## config.mk

```make
export PLATFORM = ihp-sg13g2
export DESIGN_NAME = command_receiver
export DESIGN_NICKNAME = d
export VERILOG_FILES = /design/src/rtl/command_receiver_pkg.sv /design/src/rtl/uart_receiver.sv /design/src/rtl/command_receiver.sv
export SDC_FILE = /design/constraint.sdc
export NUM_CORES = 1
export LEC_CHECK = 0
export BUFFER_PORTS_ARGS = -buffer_cell sg13g2_buf_2
export CAP_MARGIN = 20
export CORE_MARGIN = 24
export CORE_UTILIZATION = 40
export CTS_CLUSTER_DIAMETER = 120
export DETAILED_ROUTE_END_ITERATION = 6
export PLACE_DENSITY = 0.63
export SYNTH_ARGS = -nofsm -noshare
export SYNTH_HDL_FRONTEND = slang
export SYNTH_HIERARCHICAL = 1
export SYNTH_SLANG_ARGS = --single-unit
```

## constraint.sdc

```tcl
create_clock -name clock -period 3.2 [get_ports clock]
set_input_delay 0.48 -clock clock [delete_from_list [all_inputs] [get_ports clock]]
set_output_delay 0.48 -clock clock [all_outputs]
set_load 0.01 [all_outputs]
```

## src/rtl/command_receiver_pkg.sv

```systemverilog
// Shared command constants for the command receiver and host-side test code.
// Contents:
//   SYNC_BYTE / OP_*   - frame sync byte and opcode values
//   ST_*               - parser state encodings
//   frame_t            - payload bytes captured between sync and checksum
//   helper functions   - checksum and opcode decoding
package command_receiver_pkg;

    localparam logic [7:0] SYNC_BYTE        = 8'hA5;
    localparam logic [7:0] OP_SET_FLAGS     = 8'h01;
    localparam logic [7:0] OP_RUN           = 8'h02;
    localparam logic [7:0] OP_SET_FLAGS_RUN = 8'h03;

    localparam logic [2:0] ST_IDLE     = 3'd0;
    localparam logic [2:0] ST_OPCODE   = 3'd1;
    localparam logic [2:0] ST_FLAGS_HI = 3'd2;
    localparam logic [2:0] ST_FLAGS_LO = 3'd3;
    localparam logic [2:0] ST_CHECKSUM = 3'd4;

    typedef struct packed {
        logic [7:0] opcode;
        logic [7:0] flags_hi;
        logic [7:0] flags_lo;
    } frame_t;

    function automatic logic [7:0] frame_checksum(input frame_t f);
        return f.opcode ^ f.flags_hi ^ f.flags_lo;
    endfunction

    function automatic logic opcode_sets_flags(input logic [7:0] op);
        return (op == OP_SET_FLAGS) || (op == OP_SET_FLAGS_RUN);
    endfunction

    function automatic logic opcode_runs(input logic [7:0] op);
        return (op == OP_RUN) || (op == OP_SET_FLAGS_RUN);
    endfunction

endpackage

```

## src/rtl/uart_receiver.sv

```systemverilog
// 8N1 UART byte receiver, LSB first.
// Ports:
//   clock        - system clock (rising edge)
//   reset_n      - asynchronous active-low reset
//   rx_i         - raw asynchronous serial line, idles high
//   byte_o       - last received byte (valid while byte_valid_o is high)
//   byte_valid_o - one-cycle pulse, cycle after a good stop-bit sample
//   frame_err_o  - one-cycle pulse, cycle after a low stop-bit sample
module uart_receiver #(
    parameter int CLOCKS_PER_BIT = 10
) (
    input  logic       clock,
    input  logic       reset_n,
    input  logic       rx_i,
    output logic [7:0] byte_o,
    output logic       byte_valid_o,
    output logic       frame_err_o
);

    localparam int              CNT_W     = $clog2(CLOCKS_PER_BIT + 1);
    localparam logic [CNT_W-1:0] HALF_LAST = CNT_W'(CLOCKS_PER_BIT / 2 - 1);
    localparam logic [CNT_W-1:0] BIT_LAST  = CNT_W'(CLOCKS_PER_BIT - 1);

    localparam logic [1:0] RX_IDLE  = 2'd0;
    localparam logic [1:0] RX_START = 2'd1;
    localparam logic [1:0] RX_DATA  = 2'd2;
    localparam logic [1:0] RX_STOP  = 2'd3;

    logic [1:0]       sync_q;
    logic             prev_q,  prev_d;
    logic [1:0]       fill_q,  fill_d;
    logic             armed_q, armed_d;
    logic [1:0]       state_q, state_d;
    logic [CNT_W-1:0] cnt_q,   cnt_d;
    logic [2:0]       bit_q,   bit_d;
    logic [7:0]       shift_q, shift_d;
    logic             valid_q, valid_d;
    logic             ferr_q,  ferr_d;
    logic             rx_s;

    assign rx_s = sync_q[1];

    always_comb begin
        // NOTE: every variable gets a default first so no path infers a latch.
        state_d = state_q;
        cnt_d   = cnt_q;
        bit_d   = bit_q;
        shift_d = shift_q;
        valid_d = 1'b0;
        ferr_d  = 1'b0;
        prev_d  = rx_s;
        // After two edges both sync flops hold real line samples, so only then
        // may a high level arm start detection (line low at release is ignored).
        fill_d  = (fill_q == 2'd2) ? fill_q : fill_q + 2'd1;
        armed_d = armed_q | ((fill_q == 2'd2) & rx_s);

        case (state_q)
            RX_IDLE: begin
                if (armed_q && prev_q && !rx_s) begin
                    state_d = RX_START;
                    cnt_d   = '0;
                end
            end
            RX_START: begin
                if (cnt_q == HALF_LAST) begin
                    cnt_d   = '0;
                    bit_d   = '0;
                    // High at the midpoint means a glitch: drop silently.
                    state_d = rx_s ? RX_IDLE : RX_DATA;
                end else begin
                    cnt_d = cnt_q + 1'b1;
                end
            end
            RX_DATA: begin
                if (cnt_q == BIT_LAST) begin
                    cnt_d   = '0;
                    shift_d = {rx_s, shift_q[7:1]};
                    if (bit_q == 3'd7) state_d = RX_STOP;
                    else               bit_d   = bit_q + 3'd1;
                end else begin
                    cnt_d = cnt_q + 1'b1;
                end
            end
            default: begin
                if (cnt_q == BIT_LAST) begin
                    cnt_d   = '0;
                    state_d = RX_IDLE;
                    valid_d = rx_s;
                    ferr_d  = !rx_s;
                end else begin
                    cnt_d = cnt_q + 1'b1;
                end
            end
        endcase
    end

    // NOTE: sequential state uses non-blocking assignments only.
    always_ff @(posedge clock or negedge reset_n) begin
        if (!reset_n) begin
            sync_q  <= 2'b11;
            prev_q  <= 1'b1;
            fill_q  <= '0;
            armed_q <= 1'b0;
            state_q <= RX_IDLE;
            cnt_q   <= '0;
            bit_q   <= '0;
            shift_q <= '0;
            valid_q <= 1'b0;
            ferr_q  <= 1'b0;
        end else begin
            sync_q  <= {sync_q[0], rx_i};
            prev_q  <= prev_d;
            fill_q  <= fill_d;
            armed_q <= armed_d;
            state_q <= state_d;
            cnt_q   <= cnt_d;
            bit_q   <= bit_d;
            shift_q <= shift_d;
            valid_q <= valid_d;
            ferr_q  <= ferr_d;
        end
    end

    assign byte_o       = shift_q;
    assign byte_valid_o = valid_q;
    assign frame_err_o  = ferr_q;

endmodule

```

## src/rtl/command_receiver.sv

```systemverilog
// Host command receiver: UART bytes -> framed commands (sync, opcode,
// flags_hi, flags_lo, checksum) -> flags register and run pulse.
// Ports:
//   clock     - system clock (rising edge)
//   reset_n   - asynchronous active-low reset
//   serial_rx - asynchronous UART line from the host, idles high
//   run       - one-cycle pulse commanding a capture/transmit run
//   flags     - registered capture flags, last accepted value
//   error     - one-cycle pulse on any rejected frame or byte
//   busy      - high while a frame is partially received
module command_receiver
    import command_receiver_pkg::*;
#(
    parameter int CLOCKS_PER_BIT = 10,
    parameter int TIMEOUT_CLOCKS = 2000
) (
    input  logic        clock,
    input  logic        reset_n,
    input  logic        serial_rx,
    output logic        run,
    output logic [15:0] flags,
    output logic        error,
    output logic        busy
);

    localparam int               TMO_W    = $clog2(TIMEOUT_CLOCKS + 1);
    // Expiry is decided one cycle early so the registered error pulse lands
    // exactly TIMEOUT_CLOCKS cycles after the last byte_valid.
    localparam logic [TMO_W-1:0] TMO_LAST = TMO_W'(TIMEOUT_CLOCKS - 2);

    logic [7:0] rx_byte;
    logic       byte_valid;
    logic       frame_err;

    uart_receiver #(
        .CLOCKS_PER_BIT(CLOCKS_PER_BIT)
    ) u_uart (
        .clock       (clock),
        .reset_n     (reset_n),
        .rx_i        (serial_rx),
        .byte_o      (rx_byte),
        .byte_valid_o(byte_valid),
        .frame_err_o (frame_err)
    );

    logic [2:0]       state_q, state_d;
    frame_t           frame_q, frame_d;
    logic [15:0]      flags_q, flags_d;
    logic             run_q,   run_d;
    logic             error_q, error_d;
    logic [TMO_W-1:0] tmo_q,   tmo_d;
    logic             frame_ok;

    // Unknown opcode and bad checksum both collapse into a single rejection.
    assign frame_ok = (opcode_sets_flags(frame_q.opcode) || opcode_runs(frame_q.opcode))
                      && (rx_byte == frame_checksum(frame_q));

    always_comb begin
        state_d = state_q;
        frame_d = frame_q;
        flags_d = flags_q;
        run_d   = 1'b0;
        error_d = 1'b0;
        tmo_d   = tmo_q;

        if (frame_err) begin
            state_d = ST_IDLE;
            error_d = 1'b1;
            tmo_d   = '0;
        end else if (byte_valid) begin
            // A byte arriving on the expiry cycle takes priority over timeout.
            tmo_d = '0;
            case (state_q)
                ST_IDLE:     if (rx_byte == SYNC_BYTE) state_d = ST_OPCODE;
                ST_OPCODE: begin
                    frame_d.opcode = rx_byte;
                    state_d        = ST_FLAGS_HI;
                end
                ST_FLAGS_HI: begin
                    frame_d.flags_hi = rx_byte;
                    state_d          = ST_FLAGS_LO;
                end
                ST_FLAGS_LO: begin
                    frame_d.flags_lo = rx_byte;
                    state_d          = ST_CHECKSUM;
                end
                default: begin
                    state_d = ST_IDLE;
                    if (frame_ok) begin
                        if (opcode_sets_flags(frame_q.opcode))
                            flags_d = {frame_q.flags_hi, frame_q.flags_lo};
                        run_d = opcode_runs(frame_q.opcode);
                    end else begin
                        error_d = 1'b1;
                    end
                end
            endcase
        end else if (state_q != ST_IDLE) begin
            if (tmo_q == TMO_LAST) begin
                state_d = ST_IDLE;
                error_d = 1'b1;
                tmo_d   = '0;
            end else begin
                tmo_d = tmo_q + 1'b1;
            end
        end
    end

    always_ff @(posedge clock or negedge reset_n) begin
        if (!reset_n) begin
            state_q <= ST_IDLE;
            frame_q <= '0;
            flags_q <= '0;
            run_q   <= 1'b0;
            error_q <= 1'b0;
            tmo_q   <= '0;
        end else begin
            state_q <= state_d;
            frame_q <= frame_d;
            flags_q <= flags_d;
            run_q   <= run_d;
            error_q <= error_d;
            tmo_q   <= tmo_d;
        end
    end

    assign run   = run_q;
    assign error = error_q;
    assign flags = flags_q;
    assign busy  = (state_q != ST_IDLE);

endmodule

```

==> results of run 1 <==
==> final cells by class <==
type | count | area [sq um] | share of cell area, %
sequential | 81 | 3968 | 53.72
multi-input combinational | 205 | 2558 | 34.64
clock buffer | 17 | 391.9 | 5.306
timing repair buffer | 39 | 321.1 | 4.348
clock inverter | 15 | 81.65 | 1.105
inverter | 12 | 65.32 | 0.8843
==> worst max-delay path: stages (launching register included) <==
cell and delay (ps):
sg13g2_dfrbpq_1 230, sg13g2_nor3_1 340, sg13g2_inv_1 80, sg13g2_buf_2 100
==> routing by layer <==
metal / global-route usage (%) / up-vias
Metal1: - / 1254
Metal2: 11.21 / 1014
Metal5: 0 / -
Metal4: 0 / 0
Metal3: 6.518 / 18
==> report_power, final <==
part	total (W)	switching [W]	internal [W]
logic	0.000136	0.0000775	0.0000580
registers	0.00147	0.0000381	0.00143
clock network	0.000662	0.000271	0.000391
total	0.00226	0.000387	0.00188
==> layout by cell type (no fill, tap or decap), types with 3 or more instances in the layout <==
cell type        netlist  layout
sg13g2_or3_1           3       3
sg13g2_nand4_1         5       5
sg13g2_or2_1           4       4
sg13g2_nand2b_1        3       3
sg13g2_nor2b_1         3       3
sg13g2_dfrbpq_1       81      81
sg13g2_buf_2           1      21
sg13g2_xnor2_1        21      21
sg13g2_inv_1          12      27
sg13g2_nor3_1         12      12
sg13g2_buf_1           2      18
sg13g2_nor2_1         19      19
sg13g2_or4_1           4       4
sg13g2_nor4_1          3       3
sg13g2_and3_1          3       3
sg13g2_xor2_1         13      13
sg13g2_buf_8           1      16
sg13g2_mux2_1         46      46
sg13g2_nand2_1        13      13
sg13g2_nand3b_1        3       3
sg13g2_o21ai_1        12      12
sg13g2_a21oi_1        10      10
sg13g2_and2_1          6       6
sg13g2_nand3_1         9       9
==> flip-flops by register name (all words and copies together), names as in the netlist, 3 cells and up <==
signal	flops
state_q	3
frame_q	24
flags	16
tmo_q	11
u_uart/bit_q	3
u_uart/cnt_q	4
u_uart/byte_o	8
==> worst paths after layout <==
check / start / to / cells past startpoint
setup / recovery: state_q[1] / busy / 3
hold / removal: u_uart/sync_q[0] / u_uart/sync_q[1] / 0
setup reg to reg: u_uart/byte_o[6] / flags[15] / 6
hold reg to reg: u_uart/sync_q[0] / u_uart/sync_q[1] / 0
max in group asynchronous: reset_n / u_uart/fill_q[0] / 4
min in group asynchronous: reset_n / flags[8] / 1
==> per-stage QoR <==
| stage | util [%] | instances | setup slack, ps | total power (W) | area, sq um |
|---|---|---|---|---|---|
| floorplan | - | 305 | 1966 | 0.001572 | 6713 |
| global placement | 42.92 | 337 | 1765 | 0.001613 | 6913 |
| detailed placement | 42.92 | 337 | 1744 | 0.001617 | 6913 |
| CTS | 45.86 | 369 | 1622 | 0.002282 | 7386 |
| global route | 45.86 | 369 | 1523 | 0.002353 | 7386 |
| finish | 45.86 | 369 | 1639 | 0.002265 | 7386 |
==> cells by family after synthesis <==
family,Yosys count,share of synthesized area [%]
compound gates,27,3.945
xor+xnor,34,7.351
buf+inv,19,2.784
flops,81,59.11
mux,48,13.03
simple gates,96,13.78
==> run summary, run 1 <==
The run finished, with violations left. The final reports fail on max-fanout violations. The min-delay analysis places its worst path in the category reg -> reg. The maximum clock frequency came out at 0.6408 GHz.

The kind of capture point of the worst setup path is a primary output. The buffer count from post-CTS setup fixing came out at 0. In the synthesized netlist the dominant register cell turns out to be sg13g2_dfrbpq_1.

The number of remaining DRC errors is 0. The count of inserted antenna diode cells came out at 0. The H-tree level count came out at 4. The count of fill cells added during filler insertion came out at 920.

The final number of max-transition violations is 0. Across the run, the number of max-cap violations was 0. The sum of overflow across all layers after global routing is 0. The number of rows in the core area came out at 33.

The count of nets left with antenna violations after detail routing came out at 0. Among all cell types in the netlist, the one instantiated most often is sg13g2_dfrbpq_1. The I/O pin count came out at 22.

In this run the worst path has a maximum fanout of 7. Input and output buffers added on the ports amount to 21. The number of hold buffers added after CTS is 0. Subtracting the final worst setup slack from the clock period gives 1561 ps.

The max-fanout violation count was 1. For this design, the sink count on the clock tree is just over 80. At the end of routability-driven placement, the weighted congestion stood at 0.4924. The kind of launch point of the worst setup path is a flip-flop. Entering global routing, the biggest net connects 17 pins.

The x dimension of the die is roughly 180 microns. The share of post-route cells with drive strength above 1 is 12.20%. The clock slew at the register clock pins of the worst setup and hold paths came out at around 30 ps. The clock buffer count from CTS is 17. In the detailed route, the total length drawn on Metal4 is 86 microns. On the final layout, the worst hold slack is 196.5 ps. For this block, the routed nets add up to 9.213 mm of wire. The number of hold violations in the final report came out at 0. The effective utilization at floorplan came out at 41.68%.

The number of cells upsized or downsized after cts is 0. The clock passes through at most 2 buffers. The critical path in this run is classified as reg -> out.

In the final routing, the length of wire on Metal2 measures 5.143 mm. The number of tap cells inserted is 0. The die outline height is 177.6 microns. The relative slew slack came out at 77.48%. The pre-antenna-repair detailed-routing pass consisted of 4 iterations.

The detailed router used layers up to and including Metal4. Summed over its instances, the top area cell type makes up 59.11% of the synthesized netlist area. The number of synthesized register bits is 81. The number of global-route vias before repair was 2451. The setup slack of the worst register-to-register path is 1740 ps. The global-route wire length before repair is 15.31 mm. After detailed routing, the average wire length per cell comes to 24.97 microns. The power density over cell area came out at 306.6 nW/um^2. The cell at the root of the clock tree is sg13g2_buf_4. The final route contains 2286 vias. The distinct cell type count after synthesis came out at 34.

The setup violation total in the final timing report came out at 0. For the pin with the worst max-slew slack, the measured transition is around 560 ps. The count of warnings emitted by yosys came out at 4.

The die outline area came out at 31520 sq um. Counting every net in the synthesized netlist gives 308. TritonCTS built the clock tree.

The fraction of the cycle the final worst path needs came out at 48.77%. The clock insertion delay at the later pin of the skew report is 330 ps. Ranked by total cell area, the synthesized netlist is headed by sg13g2_dfrbpq_1 59%, sg13g2_mux2_1 12%, sg13g2_xnor2_1 4.5%, sg13g2_xor2_1 2.8%, sg13g2_nor2_1 2.1%.

The HPWL after detailed placement came out at 6.846 mm. Setup repair after global routing left no endpoint under its margin. The data required time of the worst path is around 2700 ps.

For this run, the post-layout net count is 359. The commonest cells after synthesis are 81 x sg13g2_dfrbpq_1, 46 x sg13g2_mux2_1, 21 x sg13g2_xnor2_1. The critical path data arrival time is around 1100 ps. For the final routed database, the setup TNS stands at 0 ps. The region available for standard cell placement spans 16110 sq um.

The via-per-instance ratio came out at just over 6. The leakage power of the design is 586.1 nW. The global-route usage over all layers is 4.299%.

The synthesized design spends more area on one cell type than any other, namely sg13g2_dfrbpq_1. The first routing iteration left about 90 violations. The synthesized instance count is approximately 310. Across the routed clock network, the largest skew measured is 4.244 ps. The sequential area share after synthesis came out at 59.11%. The initial antenna violation count is 0.

The average cell area after synthesis came out at roughly 22 sq um. The worst IR drop on VDD came out at 2.483 mV. The routed length on Metal3 is 3.983 mm. The area growth from synthesis to final layout came out at 10.03%.

The synthesized cell area is 6713 sq um.
Power figures use the tool's default switching activity.
==> run 2, diff against run 1 <==
==> constraint.sdc (replaced) <==
create_clock -name clock -period 1.5 [get_ports clock]
set_input_delay 0.225 -clock clock [delete_from_list [all_inputs] [get_ports clock]]
set_output_delay 0.225 -clock clock [all_outputs]
set_load 0.01 [all_outputs]
==> run summary, run 2 (same netlist as run 1, synthesis figures left out) <==
The final reports fail on max-fanout violations. The clock slew at the register clock pins of the worst setup and hold paths is 30 ps. The pre-CTS setup slack came out at 139.6 ps. The post-route netlist has 12.44% of its cells at a drive strength greater than 1. The largest fanout on the critical path came out at 7. The number of rows in the core area is 33. The HPWL after detailed placement came out at 7.190 mm. The number of vias after detailed routing came out at 2375. At the pin with the least slew margin, the transition time is approximately 260 ps.

The count of buffers added on input and output ports is 21. The worst setup path is launched from a flip-flop. The worst setup path is of the reg -> reg kind. The I/O pin count came out at 22.

The detail-routed net length per standard cell is approximately 25 microns. The TritonCTS sink count came out at 81. The classification of the worst-slack hold path is in -> async. The final non-filler cell area came out at between 7000 and 8000 sq um. The number of global-route vias before repair came out at 2581. The final number of max-transition violations is 0.

Data on the critical path arrives at its endpoint at 1560 ps. The summed negative setup slack over all endpoints is 0 ps. The worst-case clock buffer depth is 2. The number of remaining DRC errors is 0.

The die is 177.6 microns tall. The number of tap cells inserted came out at 0. The H-tree level count came out at 4. The initial antenna violation count is 0.

Timing would allow up to 0.7441 GHz. Buffers inserted during clock tree synthesis total 17. The core area came out at 16110 sq um.

The area growth from synthesis to layout is 12.08%. The final layout contains routed wiring with a total length of 9.673 mm. For this design, the slowest cell found on the critical path is sg13g2_or4_1. The global-route usage over all layers came out at 4.450%.

TritonCTS built the clock tree. The length in cells of the worst reg-to-reg path came out at 6. The number of cells upsized or downsized after cts is 0.

The register with the most flip-flops is frame_q. STA classifies the critical path endpoint as a flip-flop. The max-fanout violation count came out at 1. The sum of overflow across all layers after global routing is 0. The cell at the root of the clock tree is sg13g2_buf_4. Setup repair after global routing left no endpoint under its margin. The analysis attributes to cell leakage a power of 577.4 nW. Together, buffers and inverters on the worst path number 1. The effective utilization at floorplan is between 40% and 50%.

Dividing the detail-routed via count by the number of cells gives 6.153. The data required time of the worst path is roughly 1700 ps. Setup violations remaining at the end of the flow were counted as 0. Entering global routing, the biggest net connects 17 pins.

For flop-to-flop paths, the worst setup slack is 160 ps. The tool flagged a number of max-cap violations equal to 0. In the layout the commonest cells are 81 x sg13g2_dfrbpq_1, 46 x sg13g2_mux2_1, 31 x sg13g2_buf_1, 27 x sg13g2_inv_1, 24 x sg13g2_buf_2. The end of the worst register-to-register path is flags[0].

The count of inserted antenna diode cells is 0. The worst slack on hold paths came out at 130.2 ps. The final worst clock skew came out at 3.657 ps.

The delay of the slowest cell on the worst path is around 250 ps. The flow ran to the end, but the final reports show violations. The core occupancy in the finished layout is 46.72%. The detailed-routing iteration count for the pre-antenna-repair pass is 4. In this run the tightest slew margin relative to its limit is 89.57%.

The clock insertion delay at the later pin of the skew report came out at around 340 ps. The x dimension of the die is ~180 microns. The number of hold violations in the final report is 0. The global-route wire length before repair is 16.03 mm.

The smallest clock period supported by the final layout is computed as around 1300 ps. The total number of nets in the final design came out at 376. The fraction of the cycle the final worst path needs came out at 89.60%. The category of cells accounting for the largest share of critical-path delay is simple AND/OR/NAND/NOR gates.

The detailed router's first-iteration violation count is 95. The die covers 31520 sq um. In this run the power density over the cells is 643.0 nW/um^2. The routability congestion estimate is 0.4849. The total cell area at the placement stage came out at about 7000 sq um. The worst setup margin came out at 156.0 ps. The startpoint identified for the worst register-to-register timing path is frame_q[6]. The flip-flop count of the largest register after layout is 24.

The count of nets left with antenna violations after detail routing is 0. Walking the worst path, the cells encountered are xor2_1, xnor2_1, nand4_1, or4_1, buf_1, mux2_2. Leaving out fill and tap cells, the most frequent cell in the layout is sg13g2_dfrbpq_1. The worst-case IR drop observed on VDD is 4.764 mV.
==> run 2: worst max-delay path by stage <==
stage                     startpoint        end  cells past startpoint
detailed placement        frame_q[6]   flags[0]                      6
global placement          frame_q[4]   flags[0]                      6
floorplan           u_uart/byte_o[4]  flags[10]                      7
global route              frame_q[6]   flags[9]                      6
CTS                       frame_q[6]   flags[0]                      6
finish                    frame_q[6]   flags[0]                      6
==> run 2: worst reg2reg max path, delay by kind of cell, from the launching register on <==
family / cells / stage delay (ps)
xor+xnor: 2 / 270
buf+inv: 1 / 170
flops: 1 / 210
mux: 1 / 180
simple gates: 2 / 400
==> run 2: timing repair <==
action,CTS,global route
hold endpoints to repair,1,0
setup buffers,0,0
hold buffers,1,0
==> run 2: per-layer routing <==
| metal | GRT usage, % | up-vias | part of all wire (%) | routed length, microns |
|---|---|---|---|---|
| Metal2 | 10.86 | 1076 | 53 | 5134 |
| Metal3 | 7.318 | 24 | 46 | 4449 |
| Metal1 | - | 1275 | - | - |
| Metal4 | 0 | 0 | 0.91 | 88 |
| Metal5 | 0 | - | 0 | 0 |
==> run 2: metrics by stage <==
step	cells	total power, W
2_1_floorplan	305	0.003355
5_1_grt	386	0.005024
6_report	386	0.004838
4_1_cts	386	0.004881
3_5_place_dp	353	0.003459
3_3_place_gp	353	0.003450
==> run 2: cell type report <==
class,instances,area [sq um]
multi-input cells,205,2558
clock buffers,17,391.9
inverters,12,65.32
clock inverters,15,81.65
repair buffers,56,459.0
flip-flops and latches,81,3968
fillers,915,8582
==> run 2: report_power, final <==
group          switching (W)  internal (W)
combinational       0.000175      0.000131
clock               0.000574      0.000834
sequential         0.0000742       0.00305
==> run 3, diff against run 2 <==
==> constraint.sdc (replaced) <==
create_clock -name clock -period 1.45 [get_ports clock]
set_input_delay 0.2175 -clock clock [delete_from_list [all_inputs] [get_ports clock]]
set_output_delay 0.2175 -clock clock [all_outputs]
set_load 0.01 [all_outputs]
==> run summary, run 3 (same netlist as run 1, synthesis figures left out) <==
The HPWL after detailed placement came out at approximately 7.2 mm. The cell with the biggest individual delay on the critical path is sg13g2_or4_1. The clock tree from TritonCTS is done. The register with the most flip-flops in the layout has 24 of them. Clock tree synthesis found a total of 81 sinks. The count of nets left with antenna violations after detail routing is 0. The detailed router's first-iteration violation count came out at 90. The leakage power of the design came out at 575.4 nW. The largest fanout on the critical path is 8. Buffers placed on the I/O ports in this run total 21.

The count of inserted antenna diode cells came out at 0. The clock buffer count from CTS came out at 17. The routability congestion estimate is 0.4870. The setup violation total in the final timing report came out at 0.

IR analysis of the VDD net gives a maximum drop of slightly above 4 mV. The routed layout has between 2000 and 2500 vias. The buffer count from post-CTS setup fixing is 0. Traced cell by cell, the critical path runs through xor2_1, xnor2_1, nand4_1, or4_1, buf_2, mux2_2. Max-cap violations in this run came to 0. The summed negative setup slack over all endpoints is 0 ps. The count of fill cells added during filler insertion is approximately 920. For this run, the top clock speed supported by timing is between 0.7 and 0.8 GHz. The final wirelength came out at 9.484 mm. Counting flops per register, the top entry is frame_q.

In the final layout, flip-flops and latches occupy 3968 sq um. The worst setup path category is reg -> reg. The max-fanout violation count came out at 1.

Global routing used 6.985% of the available Metal3 tracks. The library cell used most frequently in the layout, excluding fill and tap cells, is sg13g2_dfrbpq_1. For the worst setup path, the data arrival time is 1520 ps. The startpoint identified for the worst register-to-register timing path is frame_q[4]. The final reports fail on max-fanout violations. Summed over all nets, the switching power comes to 0.0008493 W. The initial antenna violation count is 0.

The number of gates resized after CTS was 0. At the later pin of the worst-skew pair, clock insertion delay measures 330 ps. The final worst clock skew came out at 5.133 ps. The kind of launch point of the worst setup path is a flip-flop.

Of the cells placed in the final design, the portion with a size suffix greater than 1 is 12.89%. The classification of the worst-slack hold path is in -> async. The die outline area came out at 31520 sq um.

The library cells used most frequently in the layout, excluding fill and tap cells, are 81 x sg13g2_dfrbpq_1, 46 x sg13g2_mux2_1, 31 x sg13g2_buf_1, 27 x sg13g2_inv_1, 26 x sg13g2_buf_2. On the final layout, the worst hold slack is 112.5 ps. In the finished design, the share of the clock period the worst path needs comes to 90.28%. The die outline height is 177.6 microns. The global-route wire length before repair came out at 15.63 mm. The delay of the slowest cell on the worst path is 260 ps. Measured against its own limit, the worst slew margin works out to 89.69%. The core area came out at 16110 sq um. The proportion of power drawn by combinational gates came out at 6.4%. The clock network fraction of design power came out at 29.0%. Setup repair after global routing left no endpoint under its margin. Global routing consumed, on the Metal2 layer, 10.76% of the routing resources.

The cell at the root of the clock tree is sg13g2_buf_4. The run finished, with violations left. The worst setup path is captured at a flip-flop. The final critical delay including setup and external delays is between 1000 and 1500 ps. The multi-input logic area came out at 2558 sq um. The detail-routed net length per standard cell came out at 24.44 microns. For this configuration, the core starts out at a cell density of 41.68%. The number of tap cells inserted is 0. For the pin with the worst max-slew slack, the measured transition is 258.6 ps. In this run the worst setup path begins at frame_q[4]. Measured along the x axis, the die boundary spans about 180 microns.

The clock slew at the register clock pins of the worst setup and hold paths is ~40 ps. The switching fraction of total power is 16.98%. The via-per-instance ratio is 6.059. The highest-utilization routing layer at the global route stage is Metal2. The number of global-route vias before repair came out at 2519. The detailed-routing iteration count for the pre-antenna-repair pass is 4.

The pin count of the biggest net entering global routing is 17. The data required time of the worst path came out at 1660 ps. For this design the ratio of total power to cell area is 663.1 nW/um^2. The final number of max-transition violations is 0.

The H-tree level count came out at 4. After the last flow step, the layout net total stands at 378. Internal power comes to 0.004152 W. Of the total power, registers draw 64.6%. For this run, design rule violations remaining after detail routing come to 0. In the global route stage, Metal4 resource usage came out at 0%. The worst-case clock buffer depth came out at 2. The number of rows in the core area is 33. The global-route usage over all layers came out at 4.333%.

The sum of overflow across all layers after global routing came out at 0. The area growth from synthesis to final layout came out at 12.35%. During I/O placement, the number of pins put on the boundary was 22. The number of hold violations in the final report is 0.
[run 3: worst max-delay path: cells and delay by family (launching register included)]
kind / cells / cell delay [ps]
buffers and inverters: 1 / 150
muxes: 1 / 160
xor gates and xnor gates: 2 / 250
DFF: 1 / 210
and+or+nand+nor: 2 / 410
[run 3: path summary, 6_finish.rpt]
kind                       slack (ps)  cells after the start          endpoint
min reg2reg                       200                      0  u_uart/sync_q[1]
max                               140                      6          flags[0]
min in group clock                200                      0  u_uart/sync_q[1]
max reg2reg                       140                      6          flags[0]
min                               110                      1          tmo_q[2]
max in group asynchronous         860                      3   u_uart/bit_q[2]
[run 3: routing by layer]
layer	vias to the layer above	wire length, microns
Metal5	-	17
Metal4	2	105
Metal3	28	4247
Metal2	1041	5114
Metal1	1280	-
[run 3: metrics by stage]
step | utilization (%) | power, W | setup slack (ps) | area, sq um | cells
after floorplan | - | 0.003470 | 216.4 | 6713 | 305
after CTS | 46.83 | 0.005034 | 122.9 | 7542 | 388
final | 46.83 | 0.005002 | 140.9 | 7542 | 388
after detailed placement | 43.79 | 0.003579 | 144.1 | 7053 | 355
after global placement | 43.79 | 0.003574 | 153.8 | 7053 | 355
after global routing | 46.83 | 0.005187 | 32.29 | 7542 | 388
[run 3: final cells by class]
cell class                      instances  share of cell area, %
Sequential cell                        81                  52.61
Clock inverter                         15                  1.083
Timing Repair Buffer                   58                  6.327
Inverter                               12                 0.8660
Clock buffer                           17                  5.196
Multi-Input combinational cell        205                  33.92
[run 3: timing repair]
action	in CTS	in global routing
hold endpoints to repair	1	0
setup endpoints to repair	0	0
hold buffers	1	0
[run 3: power by group through the flow]
stage / clock (W) / combinational (W) / sequential (W)
final: 0.00145 / 0.000319 / 0.00323
after global routing: 0.00159 / 0.000356 / 0.00324
after CTS: 0.00148 / 0.000322 / 0.00323
after detailed placement: 0 / 0.000318 / 0.00326
after global placement: 0 / 0.000312 / 0.00326
after floorplan: 0 / 0.000227 / 0.00324
